<file path="src/rtl/uart_pkg.sv">
// Shared types and constants for the UART transmit scheduler slice.
// Latency: n/a (declarations only).
// Backpressure: n/a.
package uart_pkg;

  // Width of requester indices on cur_id / err_id / cfg_id.
  localparam int ID_W = 3;

  // Divisor the uart powers up with; the scheduler's table starts here too.
  localparam int UART_DEFAULT_DIV = 651;

  // Frame sequencer states.
  typedef enum logic [1:0] {
    ST_IDLE = 2'd0,
    ST_SEND = 2'd1,
    ST_GAP  = 2'd2
  } state_t;

endpackage

</file>
<file path="src/rtl/rr_arbiter.sv">
// Round-robin pick of the first pending requester after ptr, wrapping mod N.
// Latency: combinational.
// Backpressure: none; the caller decides when a grant is taken.
module rr_arbiter
  import uart_pkg::*;
#(
  parameter int N = 4
) (
  input  logic [N-1:0]    req,
  input  logic [ID_W-1:0] ptr,
  output logic [ID_W-1:0] sel,
  output logic            vld
);

  logic [ID_W-1:0] hi_sel;
  logic            hi_vld;
  logic [ID_W-1:0] lo_sel;

  // Scan downward so the last hit is the lowest index: hi_* tracks the lowest
  // set bit above ptr, lo_* the lowest set bit overall (used on wrap-around).
  always_comb begin
    hi_sel = '0;
    hi_vld = 1'b0;
    lo_sel = '0;
    vld    = 1'b0;
    for (int i = N - 1; i >= 0; i--) begin
      if (req[i]) begin
        vld    = 1'b1;
        lo_sel = ID_W'(i);
        if (ID_W'(i) > ptr) begin
          hi_vld = 1'b1;
          hi_sel = ID_W'(i);
        end
      end
    end
    sel = hi_vld ? hi_sel : lo_sel;
  end

endmodule

</file>
<file path="src/rtl/uart_tx_scheduler.sv">
// Shares one uart transmitter between N byte requesters, round-robin, per-requester baud.
// Latency: uart_start rises 1 clk after req is seen in IDLE; frames are separated by GAP_CYCLES.
// Backpressure: req is a level held until ack; only one frame in flight, watchdog aborts stuck frames.
module uart_tx_scheduler
  import uart_pkg::*;
#(
  parameter int N           = 4,
  parameter int DIV_W       = 32,
  parameter int DEFAULT_DIV = uart_pkg::UART_DEFAULT_DIV,
  parameter int GAP_CYCLES  = 2,
  parameter int TIMEOUT     = 200000
) (
  input  logic             clk,
  input  logic             areset_n,
  input  logic [N-1:0]     req,
  input  logic [8*N-1:0]   req_data,
  output logic [N-1:0]     ack,
  input  logic             cfg_we,
  input  logic [ID_W-1:0]  cfg_id,
  input  logic [DIV_W-1:0] cfg_div,
  output logic             uart_start,
  output logic [7:0]       uart_data,
  output logic [DIV_W-1:0] uart_divisor,
  input  logic             uart_tx_done,
  output logic             busy,
  output logic [ID_W-1:0]  cur_id,
  output logic             err,
  output logic [ID_W-1:0]  err_id
);

  localparam int TMR_W = $clog2(TIMEOUT + 1);
  localparam int GAP_W = (GAP_CYCLES > 1) ? $clog2(GAP_CYCLES + 1) : 1;

  state_t           state;
  logic [ID_W-1:0]  ptr;
  logic [ID_W-1:0]  arb_sel;
  logic             arb_vld;
  logic             done_q;
  logic             done_edge;
  logic             timeout_hit;
  logic [TMR_W-1:0] timer;
  logic [GAP_W-1:0] gap_cnt;
  logic [DIV_W-1:0] div_tab [N];
  logic [7:0]       sel_data;
  logic [DIV_W-1:0] sel_div;
  logic [N-1:0]     sel_onehot;

  rr_arbiter #(.N(N)) u_arb (
    .req (req),
    .ptr (ptr),
    .sel (arb_sel),
    .vld (arb_vld)
  );

  // Only a fresh rising edge of tx_done completes a frame; a stale high level does not.
  assign done_edge   = uart_tx_done & ~done_q;
  assign timeout_hit = (timer == TMR_W'(TIMEOUT - 1));
  assign busy        = (state != ST_IDLE);

  // Gather the winner's byte, divisor and one-hot ack from the arbiter index.
  always_comb begin
    sel_data   = '0;
    sel_div    = '0;
    sel_onehot = '0;
    for (int i = 0; i < N; i++) begin
      if (arb_sel == ID_W'(i)) begin
        sel_data      = req_data[8*i +: 8];
        sel_div       = div_tab[i];
        sel_onehot[i] = 1'b1;
      end
    end
  end

  // Registered copy of tx_done for edge detection.
  always_ff @(posedge clk or negedge areset_n) begin
    if (!areset_n) begin
      done_q <= 1'b0;
    end else begin
      done_q <= uart_tx_done;
    end
  end

  // Divisor table: writes land in any state; a grant in the same cycle reads the old entry.
  always_ff @(posedge clk or negedge areset_n) begin
    if (!areset_n) begin
      for (int i = 0; i < N; i++) begin
        div_tab[i] <= DIV_W'(DEFAULT_DIV);
      end
    end else begin
      for (int i = 0; i < N; i++) begin
        if (cfg_we && (cfg_id == ID_W'(i))) begin
          div_tab[i] <= cfg_div;
        end
      end
    end
  end

  // Frame sequencer: grant, hold the uart inputs through SEND, then the inter-frame gap.
  always_ff @(posedge clk or negedge areset_n) begin
    if (!areset_n) begin
      state        <= ST_IDLE;
      ptr          <= ID_W'(N - 1);
      ack          <= '0;
      uart_start   <= 1'b0;
      uart_data    <= '0;
      uart_divisor <= DIV_W'(DEFAULT_DIV);
      cur_id       <= '0;
      err          <= 1'b0;
      err_id       <= '0;
      timer        <= '0;
      gap_cnt      <= '0;
    end else begin
      ack <= '0;
      err <= 1'b0;
      case (state)
        ST_IDLE: begin
          if (arb_vld) begin
            state        <= ST_SEND;
            uart_data    <= sel_data;
            uart_divisor <= sel_div;
            cur_id       <= arb_sel;
            ack          <= sel_onehot;
            uart_start   <= 1'b1;
            timer        <= '0;
          end
        end
        ST_SEND: begin
          timer <= timer + 1'b1;
          if (done_edge || timeout_hit) begin
            uart_start <= 1'b0;
            ptr        <= cur_id;
            // A completion in the same cycle as the timeout is not an abort.
            if (!done_edge) begin
              err    <= 1'b1;
              err_id <= cur_id;
            end
            if (GAP_CYCLES == 0) begin
              state <= ST_IDLE;
            end else begin
              state   <= ST_GAP;
              gap_cnt <= '0;
            end
          end
        end
        ST_GAP: begin
          if (gap_cnt == GAP_W'(GAP_CYCLES - 1)) begin
            state <= ST_IDLE;
          end else begin
            gap_cnt <= gap_cnt + 1'b1;
          end
        end
        default: begin
          state <= ST_IDLE;
        end
      endcase
    end
  end

endmodule

</file>
<file path="config.mk">
export PLATFORM = asap7
export DESIGN_NAME = uart_tx_scheduler
export DESIGN_NICKNAME = d
export VERILOG_FILES = /design/src/rtl/uart_pkg.sv /design/src/rtl/rr_arbiter.sv /design/src/rtl/uart_tx_scheduler.sv
export SDC_FILE = /design/constraint.sdc
export NUM_CORES = 1
export LEC_CHECK = 0
export ABC_AREA = 1
export ABC_CLOCK_PERIOD_IN_PS = 300
export BUFFER_PORTS_ARGS = -buffer_cell BUFx2_ASAP7_75t_R
export CORE_UTILIZATION = 54
export CORNER = TC
export CTS_BUF_LIST = BUFx16f_ASAP7_75t_R
export CTS_CLUSTER_DIAMETER = 30
export CTS_CLUSTER_SIZE = 25
export DETAILED_ROUTE_END_ITERATION = 10
export PLACE_DENSITY = 0.79
export SLEW_MARGIN = 30
export SYNTH_ARGS = -nofsm -noshare
export SYNTH_HDL_FRONTEND = slang
export SYNTH_SLANG_ARGS = --single-unit
</file>
<file path="constraint.sdc">
# times in ps, capacitances in fF
create_clock -name clk -period 300 [get_ports clk]
set_input_delay 45 -clock clk [delete_from_list [all_inputs] [get_ports clk]]
set_output_delay 45 -clock clk [all_outputs]
set_load 1 [all_outputs]
</file>
==> impl.org, run 1 <==
** Outcome
- The run finished with clean final reports.

** STA
- Setup slack on the critical path of the routed design comes to 2.36 ps.
- Of the available clock period, the critical path in the final layout requires 99.2%.
- At the pin with the least slew margin, the transition time is 155 ps.
- Setup repair after global routing could not meet its margin everywhere.
- Subtracting the final worst setup slack from the clock period gives 298 ps.
- The final-report hold violation count came to 0.
- Final count of negative-setup-slack endpoints :: 0
- Headroom to the max-slew limit came out at 51.7%.
- On the final layout, the worst hold slack is 1.55 ps.
- For this run, the top clock speed supported by timing is 3360 MHz.
- Final-report max-slew violation count :: 0
- Worst clock skew on the final layout :: 4.98 ps

** Yosys
- Of the total synthesized cell area, the portion taken by XOR and XNOR cells is 0.0983%.
- FFs w/ async S/R, synth :: 100%
- Number of synthesized register bits :: 203
- By area, the combinational part of the netlist is dominated by simple AND/OR/NAND/NOR gates.
- Synthesis warning total :: 1
- For this run, the leading register cell type out of synthesis is DFFASRHQNx1_ASAP7_75t_R.
- In the post-synthesis netlist, the biggest area contributors are DFFASRHQNx1_ASAP7_75t_R, NOR2x1_ASAP7_75t_R, AO21x1_ASAP7_75t_R.
- Average size of a mapped cell :: 0.144 µm²
- Gate count of the mapped netlist :: 1,130
- Of the total synthesized cell area, the portion taken by AND, OR, NAND and NOR gates is 29.4%.
- Sequential elements use 47.2% of the synthesized area.
- Area fraction in compound gates after synthesis :: 16.4%
- Mapped cell area :: 163 µm²
- Netlist cell types :: 32
- Area share of the largest cell type after synthesis :: 47.2%
- Share of synthesized cell area in full adder, half adder and majority cells :: 0%
- Cell type with the largest total area after synthesis :: DFFASRHQNx1_ASAP7_75t_R

** Worst setup path
- Launching element type of the critical path :: flop
- Along the worst path, the maximum fanout reaches 15.
- Endpoint class of the critical path :: flop
- Worst stage delay on the critical path :: 78 ps
- Critical path, cell by cell :: INVx1 > NAND2x1 > AOI21x1 > NAND2x2 > NAND3x1 > BUFx6f > NOR2x1 > NOR2x1 > AOI21x1
- Data arrival, critical path :: 343 ps
- Cell with the largest stage delay on the worst path :: DFFASRHQNx1_ASAP7_75t_R
- Crit path required time :: 345 ps
- The setup path with the least slack is of type flop to flop.

** Detailed routing
- In the routed design, unresolved DRC markers number 0.
- Avg Vias per Cell :: 6.64
- Count of antenna-violating nets left after detailed routing :: 0
- First-pass iteration count of the detailed router :: 4
- Routed wire per std cell :: 1.95 µm
- For this block, the routed nets add up to 3.10 mm of wire.
- Detailed Route Iter0 Violations :: 216
- Total number of vias :: 10,600

** Global routing
- Remaining global-route overflow :: 0
- The number of global-route vias before repair was 10,300.
- Largest net degree at the start of global routing :: 65
- GRT Total Usage :: 10.1%
- The first global-routing pass estimated 5.06 mm of wire.

** Finish
- Compared with the post-synthesis result, the final layout area differs by 16.5%.
- Cells with a size suffix above 1 make up 22.5% of the layout.
- Number of fill cells :: 1,582
- The number of antenna diodes in the final layout is 0.
- The net count of the finished layout is 1,537.

** Clock tree
- The clock drives 203 sinks.
- CTS Buf Count :: 12
- Number of H-tree levels :: 1
- The clock passes through at most 3 buffers.
- Master cell of the clock root buffer :: BUFx16f_ASAP7_75t_R
- TritonCTS built the clock tree.
- Clock Latency Late Sink :: 67 ps
- Clock-pin slew was measured on the worst setup and hold paths at 20 ps.

** Power and ir drop
- The worst-case IR drop observed on VDD is 6.93 mV.
- Power Dens Cells :: 16,900 mW/mm²
- Leakage :: 119 nW

** Floorplan
- Die width :: 19.4 µm
- Boundary Pins :: 128
- Area of the core :: 300 µm²
- The floorplan has 64 rows.
- Die area :: 376 µm²
- The die is 19.4 µm tall.
- The initial utilization of the core area, before any placement, comes to 54.5%.

** Placement
- The congestion estimate from routability-driven global placement came to 0.586.
- Timing analysis after detailed placement gives a worst setup slack of -0.895 ps.
- Input/output buffers :: 125
- Detailed placement ended at an HPWL of 2.16 mm.

** Min path
- The tightest min-delay check is of the input pin to flop type.

** Run
- Number of max-cap violations :: 0
[synthesized netlist by cell type, types with 35 or more instances]
cell	n
AND2x2_ASAP7_75t_R	50
AO21x1_ASAP7_75t_R	110
AOI21x1_ASAP7_75t_R	49
BUFx2_ASAP7_75t_R	49
DFFASRHQNx1_ASAP7_75t_R	203
INVx1_ASAP7_75t_R	125
NAND2x1_ASAP7_75t_R	63
NOR2x1_ASAP7_75t_R	248
NOR2x2_ASAP7_75t_R	41
NOR3x1_ASAP7_75t_R	44
OA21x2_ASAP7_75t_R	35
OAI21x1_ASAP7_75t_R	57
[cell type report]
class	instances	area [µm²]	share of cell area (%)
Tie cell	205	8.97	4.72
Tap cell	128	3.73	1.96
Multi-Input combinational cell	735	75.0	39.5
Sequential cell	203	77.0	40.5
Inverter	126	5.55	2.92
Clock buffer	13	4.17	2.19
Clock inverter	1	0.437	0.230
Timing Repair Buffer	179	15.3	8.04
[state kept, by name, indices dropped and copies added (netlist names)]
register,flops
err_id,2
state,2
uart_start,1
done_q,1
ack,4
div_tab,128
cur_id,2
err,1
gap_cnt,2
ptr,2
timer,18
uart_divisor,32
uart_data,8
[worst max-delay path, delay by kind of cell, from the launching register on]
| kind | cells | cell delay, ps |
|---|---|---|
| compound gates | 2 | 31 |
| buf+inv | 2 | 57 |
| flops | 1 | 78 |
| simple gates | 5 | 102 |
[where the power goes]
group          switching, mW  leakage [nW]  internal, mW
registers              0.180          35.4          1.00
clock network          0.278          7.07         0.308
logic                  0.828          76.6         0.626
[cells by family after synthesis]
group	Yosys count
DFF	203
AOI/OAI and AO/OA	260
buffers and inverters	190
xor gates and xnor gates	1
other	2
and+or+nand+nor	474
[timing repair]
item / CTS / global route
endpoints found under the hold margin: 15 / 10
setup buffers: 0 / 1
hold buffers: 4 / 6
setup endpoints to repair: 2 / 40
gates resized for setup: 4 / 3
pin swaps: 2 / 1
[cell usage in the layout (no fill, tap or decap), types with 2 or more instances in the layout]
master,netlist,layout
AND4x1_ASAP7_75t_R,4,4
OA21x2_ASAP7_75t_R,35,35
TIEHIx1_ASAP7_75t_R,1,203
TIELOx1_ASAP7_75t_R,1,2
NAND2x1_ASAP7_75t_R,63,61
BUFx10_ASAP7_75t_R,0,3
NOR2x1_ASAP7_75t_R,248,248
OR3x1_ASAP7_75t_R,4,4
NOR3x1_ASAP7_75t_R,44,44
AND3x1_ASAP7_75t_R,7,7
OAI21x1_ASAP7_75t_R,57,57
INVx1_ASAP7_75t_R,125,124
BUFx16f_ASAP7_75t_R,0,13
DFFASRHQNx1_ASAP7_75t_R,203,203
NAND2x2_ASAP7_75t_R,4,6
AOI21x1_ASAP7_75t_R,49,49
AO32x1_ASAP7_75t_R,5,5
AO21x1_ASAP7_75t_R,110,109
BUFx3_ASAP7_75t_R,9,21
NAND3x1_ASAP7_75t_R,7,7
BUFx2_ASAP7_75t_R,49,134
NOR2x2_ASAP7_75t_R,41,41
AND2x2_ASAP7_75t_R,50,50
BUFx6f_ASAP7_75t_R,1,19
[layer usage]
layer | vias to the layer above | track usage, % | routed length [µm]
M5 | 0 | 2.44 | 124
M1 | 4005 | - | -
M3 | 672 | 21.0 | 1550
M4 | 110 | 2.23 | 343
M7 | - | 0 | 0
M6 | 0 | 0 | 0
M2 | 5763 | 23.8 | 1090
[final timing paths]
check	start	end	slack [ps]	cells after the start
min	cfg_div[25]	div_tab[121]	2	2
max	ptr[1]	uart_divisor[7]	2	9
max reg2reg	ptr[1]	uart_divisor[7]	2	9
max in group asynchronous	areset_n	uart_divisor[9]	176	3
min in group asynchronous	areset_n	uart_data[7]	14	2
min reg2reg	cur_id[0]	ptr[0]	56	1
[stage by stage]
stage | std cells | utilization (%) | area (µm²) | TNS, ps | power (mW)
after floorplan | 1333 | - | 172 | 0 | 2.32
after global placement | 1565 | 61.6 | 184 | 0 | 2.63
after detailed placement | 1565 | 61.6 | 184 | -1.78 | 2.65
after CTS | 1583 | 63.2 | 189 | -3.10 | 3.23
after global routing | 1590 | 63.5 | 190 | -112 | 3.34
final | 1590 | 63.5 | 190 | 0 | 3.22
(Power assumes the default switching activity.)
==> run 2: changes to the inputs <==
ABC_AREA = default   (was 1)
CORE_UTILIZATION = 53   (was 54)
PLACE_DENSITY = 0.78   (was 0.79)
SETUP_SLACK_MARGIN = 20.0   (was default)
==> impl.org, run 2 <==
** Yosys
- Most numerous cell types in the synthesized netlist :: DFFASRHQNx1_ASAP7_75t_R, AO21x1_ASAP7_75t_R, NOR2x1_ASAP7_75t_R
- For this run, asynchronously set or reset flops after synthesis account for 100%.
- Top FF cell, synth :: DFFASRHQNx1_ASAP7_75t_R
- After Yosys synthesis, XOR and XNOR cells account for 0.230% of the synthesized area.
- Average size of a mapped cell :: 0.157 µm²
- Netlist cell types :: 30
- After synthesis, the largest family of logic cells by area is compound AO/OA/AOI/OAI gates.
- The biggest area contributor in the post-synthesis netlist is DFFASRHQNx1_ASAP7_75t_R.
- After synthesis the netlist holds a flip-flop and latch count of 203.
- Mapped cell area :: 139 µm²
- Sorting the synthesized cells by area gives the leading types as DFFASRHQNx1_ASAP7_75t_R, AO21x1_ASAP7_75t_R, NOR2x1_ASAP7_75t_R.
- Sequential cells were found to cover 55.3% of the synthesized design area.
- Synthesis handed over a netlist of 887 instances.
- Cell with the most instances after synthesis :: DFFASRHQNx1_ASAP7_75t_R
- For this run, the number of Yosys warnings is 1.
- Summing the areas of all compound-gate instances in the mapped netlist gives 24.9% of the synthesized area.
- Share of synthesized cell area in full adder, half adder and majority cells :: 0%
- Of the total synthesized cell area, the portion taken by AND, OR, NAND and NOR gates is 12.8%.
- Area share of the largest cell type after synthesis :: 55.3%

** Global routing
- In the global route stage, overall resource usage came out at 10.3%.
- Largest net degree at the start of global routing :: 65
- Number of global-route vias before repair :: 8,974
- First-pass GRT wire length :: 4.48 mm
- The total overflow left after global routing is 0.

** Finish
- The register with the most flip-flops in the layout has 128 of them.
- Cells fill 64.7% of the core in the end.
- Of the cells placed in the final design, the portion with a size suffix greater than 1 is 25.3%.
- Relative area change from synthesis to final layout :: 19.6%
- The largest registers in the layout are div_tab: 128 flops, uart_divisor: 32 flops, timer: 18 flops.
- At the end of the flow, the number of nets in the layout was 1,298.
- Commonest non-fill, non-tap cells in the layout :: DFFASRHQNx1_ASAP7_75t_R, TIEHIx1_ASAP7_75t_R, AO21x1_ASAP7_75t_R
- The repair_antennas step left the layout with diodes totalling 0.
- Largest Register :: div_tab

** Placement
- Summed over all nets, the half-perimeter wirelength after detailed placement is 1.87 mm.
- Input/output buffers :: 125
- Routability-driven placement finished with a final weighted congestion of 0.547.
- Worst setup slack after placement :: 19.2 ps

** STA
- The final-report hold violation count came to 0.
- For the final database, setup skew stands at 6.64 ps.
- Final worst path period share :: 93.3%
- RSZ-0062 raised after global routing :: true
- Setup violations remaining at the end of the flow were counted as 0.
- Worst-margin pin slew :: 138 ps
- Relative slew slack :: 57.0%
- The routed design could run at a clock period as short as 280 ps.
- The number of max-slew violations in the final report is 0.
- Worst hold slack after final layout :: 2.22 ps
- Setup slack on the critical path of the routed design comes to 20.0 ps.
- Highest clock rate :: 3570 MHz

** Floorplan
- For this configuration, the core starts out at a cell density of 54.1%.
- Num rows :: 59
- The core region is 257 µm².
- Die span in y :: 18.2 µm
- Die width :: 18.2 µm
- The floorplan step defined a die boundary enclosing 331 µm².
- During I/O placement, the number of pins put on the boundary was 128.

** Worst setup path
- Critical path, cell by cell :: OR3x2 > OR3x2 > BUFx4f > OR2x6 > OR4x1 > NAND2x1
- Launching element type of the critical path :: flop
- In this design, the largest share of critical-path delay is due to simple AND/OR/NAND/NOR gates.
- Top cell by count, worst path :: OR3x2_ASAP7_75t_R
- CP Max Fanout :: 6
- Together, buffers and inverters on the worst path number 1.
- Worst stage delay on the critical path :: 67 ps
- STA puts the critical path data required time at 345 ps.
- Cell with the largest stage delay on the worst path :: DFFASRHQNx1_ASAP7_75t_R
- Endpoint class of the critical path :: flop
- Critical path class :: flop to flop
- STA puts the critical path data arrival time at 325 ps.

** Power and ir drop
- The clock network is responsible for 20.4% of the overall power.
- Combinational logic burns 39.6% of the power.
- Leakage :: 105 nW
- IR analysis of the VDD net gives a maximum drop of 8.29 mV.
- Cell internal power was estimated by the tool at 1.86 mW.
- Net load switching power :: 1.00 mW
- Dividing total power by cell area gives a power density of 17,200 mW/mm².
- Switching share of total power :: 35.0%
- The share of total power dissipated in sequential elements is 40.0%.

** Detailed routing
- Routed wire per std cell :: 2.10 µm
- Detailed Route Iter0 Violations :: 287
- Total Routed Length :: 2.82 mm
- Total number of vias :: 9,556
- For this run, design rule violations remaining after detail routing come to 0.
- Count of antenna-violating nets left after detailed routing :: 0
- Avg Vias per Cell :: 7.13
- First-pass iteration count of the detailed router :: 4

** Run
- The tool flagged a number of max-cap violations equal to 0.

** Clock tree
- Reg clk slew, reported paths :: 22 ps
- Clock buffer depth :: 3
- TritonCTS clock tree :: built
- CTS Buf Count :: 12
- Clk sinks :: 203
- Master cell of the clock root buffer :: BUFx16f_ASAP7_75t_R
- Number of H-tree levels :: 1
- Clock Latency Late Sink :: 67 ps

** Min path
- Class of the most critical hold timing path :: input pin to flop

** Outcome
- Run status :: completed
run 2: changes by cell type after synthesis, moves of 40 or more:
cell	before	now
NOR2x1_ASAP7_75t_R	248	140
NOR2x2_ASAP7_75t_R	41	0
AND2x2_ASAP7_75t_R	50	4
OAI21x1_ASAP7_75t_R	57	8
AOI21x1_ASAP7_75t_R	49	9
NAND2x1_ASAP7_75t_R	63	16
NOR3x1_ASAP7_75t_R	44	0
OA222x2_ASAP7_75t_R	0	40
run 2: kinds of logic after synthesis:
kind of cell,Yosys count
AND/OR/NAND/NOR,201
other,2
AO/OA/AOI/OAI,308
XOR/XNOR,2
buffers and inverters,171
flip-flops,203
run 2: power groups by stage:
| stage | combinational (mW) | sequential [mW] | clock (mW) |
|---|---|---|---|
| 2_1_floorplan | 0.870 | 1.14 | 0 |
| 3_3_place_gp | 1.11 | 1.16 | 0 |
| 3_5_place_dp | 1.13 | 1.16 | 0 |
| 4_1_cts | 1.13 | 1.15 | 0.589 |
| 5_1_grt | 1.19 | 1.16 | 0.608 |
| 6_report | 1.13 | 1.15 | 0.585 |
run 2: stage by stage:
stage	instances	setup TNS (ps)	power, mW	instance area, µm²
after floorplan	1090	-1.93	2.01	148
after detailed placement	1317	0	2.29	161
after CTS	1336	0	2.86	166
after global routing	1341	0	2.96	166
final	1341	0	2.86	166
after global placement	1317	0	2.27	161
run 2: what timing repair did:
| action | CTS | global route |
|---|---|---|
| setup endpoints to repair | 1 | 31 |
| setup buffers | 2 | 3 |
| pin swaps | 1 | 1 |
| cloned | 0 | 0 |
| endpoints found under the hold margin | 25 | 2 |
| resized for setup | 0 | 4 |
| hold buffers | 3 | 2 |
run 2: cell type report:
type | instances | area, µm²
fillers | 1366 | 90.7
clock buffers | 13 | 4.17
well taps | 118 | 3.44
repair buffers | 179 | 14.8
flip-flops and latches | 203 | 77.0
tie cells | 205 | 8.97
multi-input cells | 511 | 52.9
clock inverters | 1 | 0.437
inverters | 111 | 4.87
run 2: worst paths after layout:
path | slack, ps | depth (start not counted) | from | endpoint
worst max register to register | 20 | 6 | timer[2] | timer[11]
worst min register to register | 56 | 1 | uart_divisor[26] | uart_divisor[26]
min in group asynchronous | 8 | 2 | areset_n | div_tab[38]
worst max-delay path | 20 | 6 | timer[2] | timer[11]
worst min-delay path | 2 | 2 | cfg_div[21] | div_tab[117]
max in group asynchronous | 172 | 3 | areset_n | uart_divisor[12]
run 2: worst register-to-register path, delay by kind of cell (launching register included):
family / cells / stage delay (ps)
buffers and inverters: 1 / 24
DFF: 1 / 67
and+or+nand+nor: 5 / 168
run 2: routing by layer:
metal / routed length, µm / vias to the layer above / GRT usage [%]
M7: 0 / - / 0
M6: 0 / 0 / 0
M4: 376 / 67 / 2.28
M2: 989 / 5303 / 25.6
M5: 69 / 0 / 1.74
M3: 1380 / 696 / 20.9
M1: - / 3490 / -
==> run 3: changes to the inputs <==
--- a/config.mk
+++ b/config.mk
@@ -14,4 +14,5 @@
 export CTS_CLUSTER_SIZE = 25
 export DETAILED_ROUTE_END_ITERATION = 10
+export MAX_ROUTING_LAYER = M5
 export PLACE_DENSITY = 0.78
 export SETUP_SLACK_MARGIN = 20.0
==> constraint.sdc (replaced) <==
# times in ps, capacitances in fF
create_clock -name clk -period 300 [get_ports clk]
set_input_delay 45 -clock clk [delete_from_list [all_inputs] [get_ports clk]]
set_output_delay 45 -clock clk [all_outputs]
set_load 5 [all_outputs]
==> impl.org, run 3 (synthesized netlist as in run 2, its figures left out) <==
** Finish
- The register with the most flip-flops in the layout has 128 of them.
- Proportion of layout cells with a drive suffix above 1 :: 26.1%
- Largest Register :: div_tab
- Biggest registers after layout :: div_tab: 128 flops, uart_divisor: 32 flops, timer: 18 flops
- After the flow finishes, the layout carries non-filler instances totaling 1,354.
- Number of antenna diodes :: 0
- Commonest non-fill, non-tap cells in the layout :: DFFASRHQNx1_ASAP7_75t_R, TIEHIx1_ASAP7_75t_R, AO21x1_ASAP7_75t_R
- Compared with the post-synthesis result, the final layout area differs by 20.7%.
- At the end of the flow, the number of nets in the layout was 1,311.

** Worst setup path
- CP Max Fanout :: 9
- Register-to-register path setup slack :: 22 ps
- Launching element type of the critical path :: flop
- Endpoint class of the critical path :: flop
- Critical path class :: flop to flop
- Crit path required time :: 345 ps
- Data arrival, critical path :: 323 ps

** Floorplan
- In this run the horizontal extent of the chip is 18.2 µm.
- The initialized floorplan defines 59 standard-cell rows.
- Boundary Pins :: 128
- The core region is 257 µm².
- The die covers 331 µm².
- Effective utilization at floorplan :: 54.1%
- Die span in y :: 18.2 µm

** Power and ir drop
- Total power :: 3.02 mW
- Summed over all cells, the static leakage comes to 107 nW.
- In this run the power density over the cells is 18,000 mW/mm².
- Max IR drop VDD :: 9.28 mV

** STA
- Static timing analysis puts the maximum clock frequency at 3600 MHz.
- Measured against its own limit, the worst slew margin works out to 60.4%.
- Across all setup checks in the final design, the least slack found is 22.0 ps.
- Setup repair after global routing left no endpoint under its margin.
- Final Hold Fails :: 0
- The number of max-slew violations in the final report is 0.
- Final worst path period share :: 92.7%
- Final count of negative-setup-slack endpoints :: 0
- Setup TNS :: 0 ps
- Worst-margin pin slew :: 127 ps
- Post-route minimum period :: 278 ps
- Worst clock skew on the final layout :: 6.96 ps
- Worst hold slack after final layout :: 0.211 ps

** Detailed routing
- Residual DRC count :: 0
- Routed wl M4 :: 368 µm
- WL M3 :: 1.43 mm
- Summed over all layers, the routed wires come to 2.86 mm.
- M2 Routed Length :: 988 µm
- The first detailed-routing pass took 4 iterations.
- In this run the remaining antenna-violating nets after routing total 0.
- Total number of vias :: 9,626
- After detailed routing, the average wire length per cell comes to 2.12 µm.
- In the routed layout, each cell is associated on average with a via count of 7.11.
- Detailed Route Iter0 Violations :: 238

** Clock tree
- Reg clk slew, reported paths :: 19 ps
- CTS Buf Count :: 12
- Clock latency on the worst-skew pair, taken at its later pin, is 68 ps.
- Master cell of the clock root buffer :: BUFx16f_ASAP7_75t_R
- TritonCTS built the clock tree.
- Number of H-tree levels :: 1
- For this design, the sink count on the clock tree is 203.
- The longest clock path from root to sink contains 3 buffers.

** Min path
- Class of the most critical hold timing path :: input pin to asynchronous set/reset pin

** Placement
- Counting tap cells, the placed design contains a total of 1,320 instances.
- Placer Congestion :: 0.596
- The HPWL after detailed placement is 1.90 mm.
- Prior to clock tree synthesis, the placed netlist has a worst setup slack of 14.6 ps.
- Input/output buffers :: 125

** Global routing
- M4 usage :: 2.07%
- The layer flagged by global routing as most heavily used is M2.
- Global routing consumed, on the M3 layer, 21.5% of the routing resources.
- GR Layer Usage M2 :: 25.3%
- Entering global routing, the biggest net connects 65 pins.
- First-pass GRT wire length :: 4.50 mm
- GRT Total Usage :: 13.5%
- The number of global-route vias before repair is 8,896.
- Remaining global-route overflow :: 0

** Run
- Number of max-cap violations :: 0

** Outcome
- The run finished with clean final reports.
run 3: cell types whose count changed in the layout (fill, tap and decap cells not counted):
cell,previous run,this run
NAND2x2_ASAP7_75t_R,0,2
BUFx4f_ASAP7_75t_R,1,2
INVx2_ASAP7_75t_R,1,0
BUFx6f_ASAP7_75t_R,12,16
NAND2x1_ASAP7_75t_R,16,14
BUFx16f_ASAP7_75t_R,13,12
BUFx2_ASAP7_75t_R,129,132
OA22x2_ASAP7_75t_R,1,2
CKINVDCx11_ASAP7_75t_R,0,1
BUFx3_ASAP7_75t_R,34,38
INVx1_ASAP7_75t_R,110,111
run 3: report_power, final:
group	total, mW	internal (mW)	switching [mW]
sequential	1.15	0.990	0.157
clock	0.572	0.290	0.282
combinational	1.30	0.590	0.714
total	3.02	1.87	1.15
run 3: area by class of cell:
| class | instances | area (µm²) |
|---|---|---|
| repair buffers | 191 | 16.0 |
| inverters | 111 | 4.86 |
| tie cells | 205 | 8.97 |
| clock buffers | 12 | 3.85 |
| well taps | 118 | 3.44 |
| multi-input cells | 512 | 53.1 |
| flip-flops and latches | 203 | 77.0 |
| fillers | 1330 | 89.2 |
| clock inverters | 2 | 0.816 |
run 3: per-layer routing:
metal,up-vias,share of wire [%]
M5,0,2.8
M7,-,0
M2,5316,34
M4,69,13
M6,0,0
M1,3519,-
M3,722,50
run 3: worst max-delay path, cell delays in order, from the launching register on:
cell	delay [ps]
DFFASRHQNx1_ASAP7_75t_R	73
AO21x1_ASAP7_75t_R	34
OA21x2_ASAP7_75t_R	23
OA22x2_ASAP7_75t_R	42
BUFx6f_ASAP7_75t_R	30
OA222x2_ASAP7_75t_R	34
AOI22x1_ASAP7_75t_R	15
run 3: path summary, 6_finish.rpt:
kind                                        from          endpoint  depth (start not counted)
worst max register to register            ptr[1]  uart_divisor[10]                          6
min in group clk                     cfg_div[10]       div_tab[74]                          2
worst min register to register  uart_divisor[25]  uart_divisor[25]                          1
worst max-delay path                      ptr[1]  uart_divisor[10]                          6
worst min-delay path                    areset_n       div_tab[70]                          2
max in group asynchronous               areset_n  uart_divisor[25]                          3
run 3: metrics by stage:
stage / utilization, % / cell area (µm²)
floorplan: - / 148
global placement: 62.7 / 161
detailed placement: 62.7 / 161
CTS: 64.9 / 167
global route: 65.3 / 168
finish: 65.3 / 168
run 3: timing repair:
action	4_1_cts	5_1_grt
hold endpoints to repair	35	3
gates cloned	0	3
pin swaps	2	2
gates resized for setup	1	9
setup buffers	6	2
endpoints found under the setup margin	20	37
hold buffers	7	2
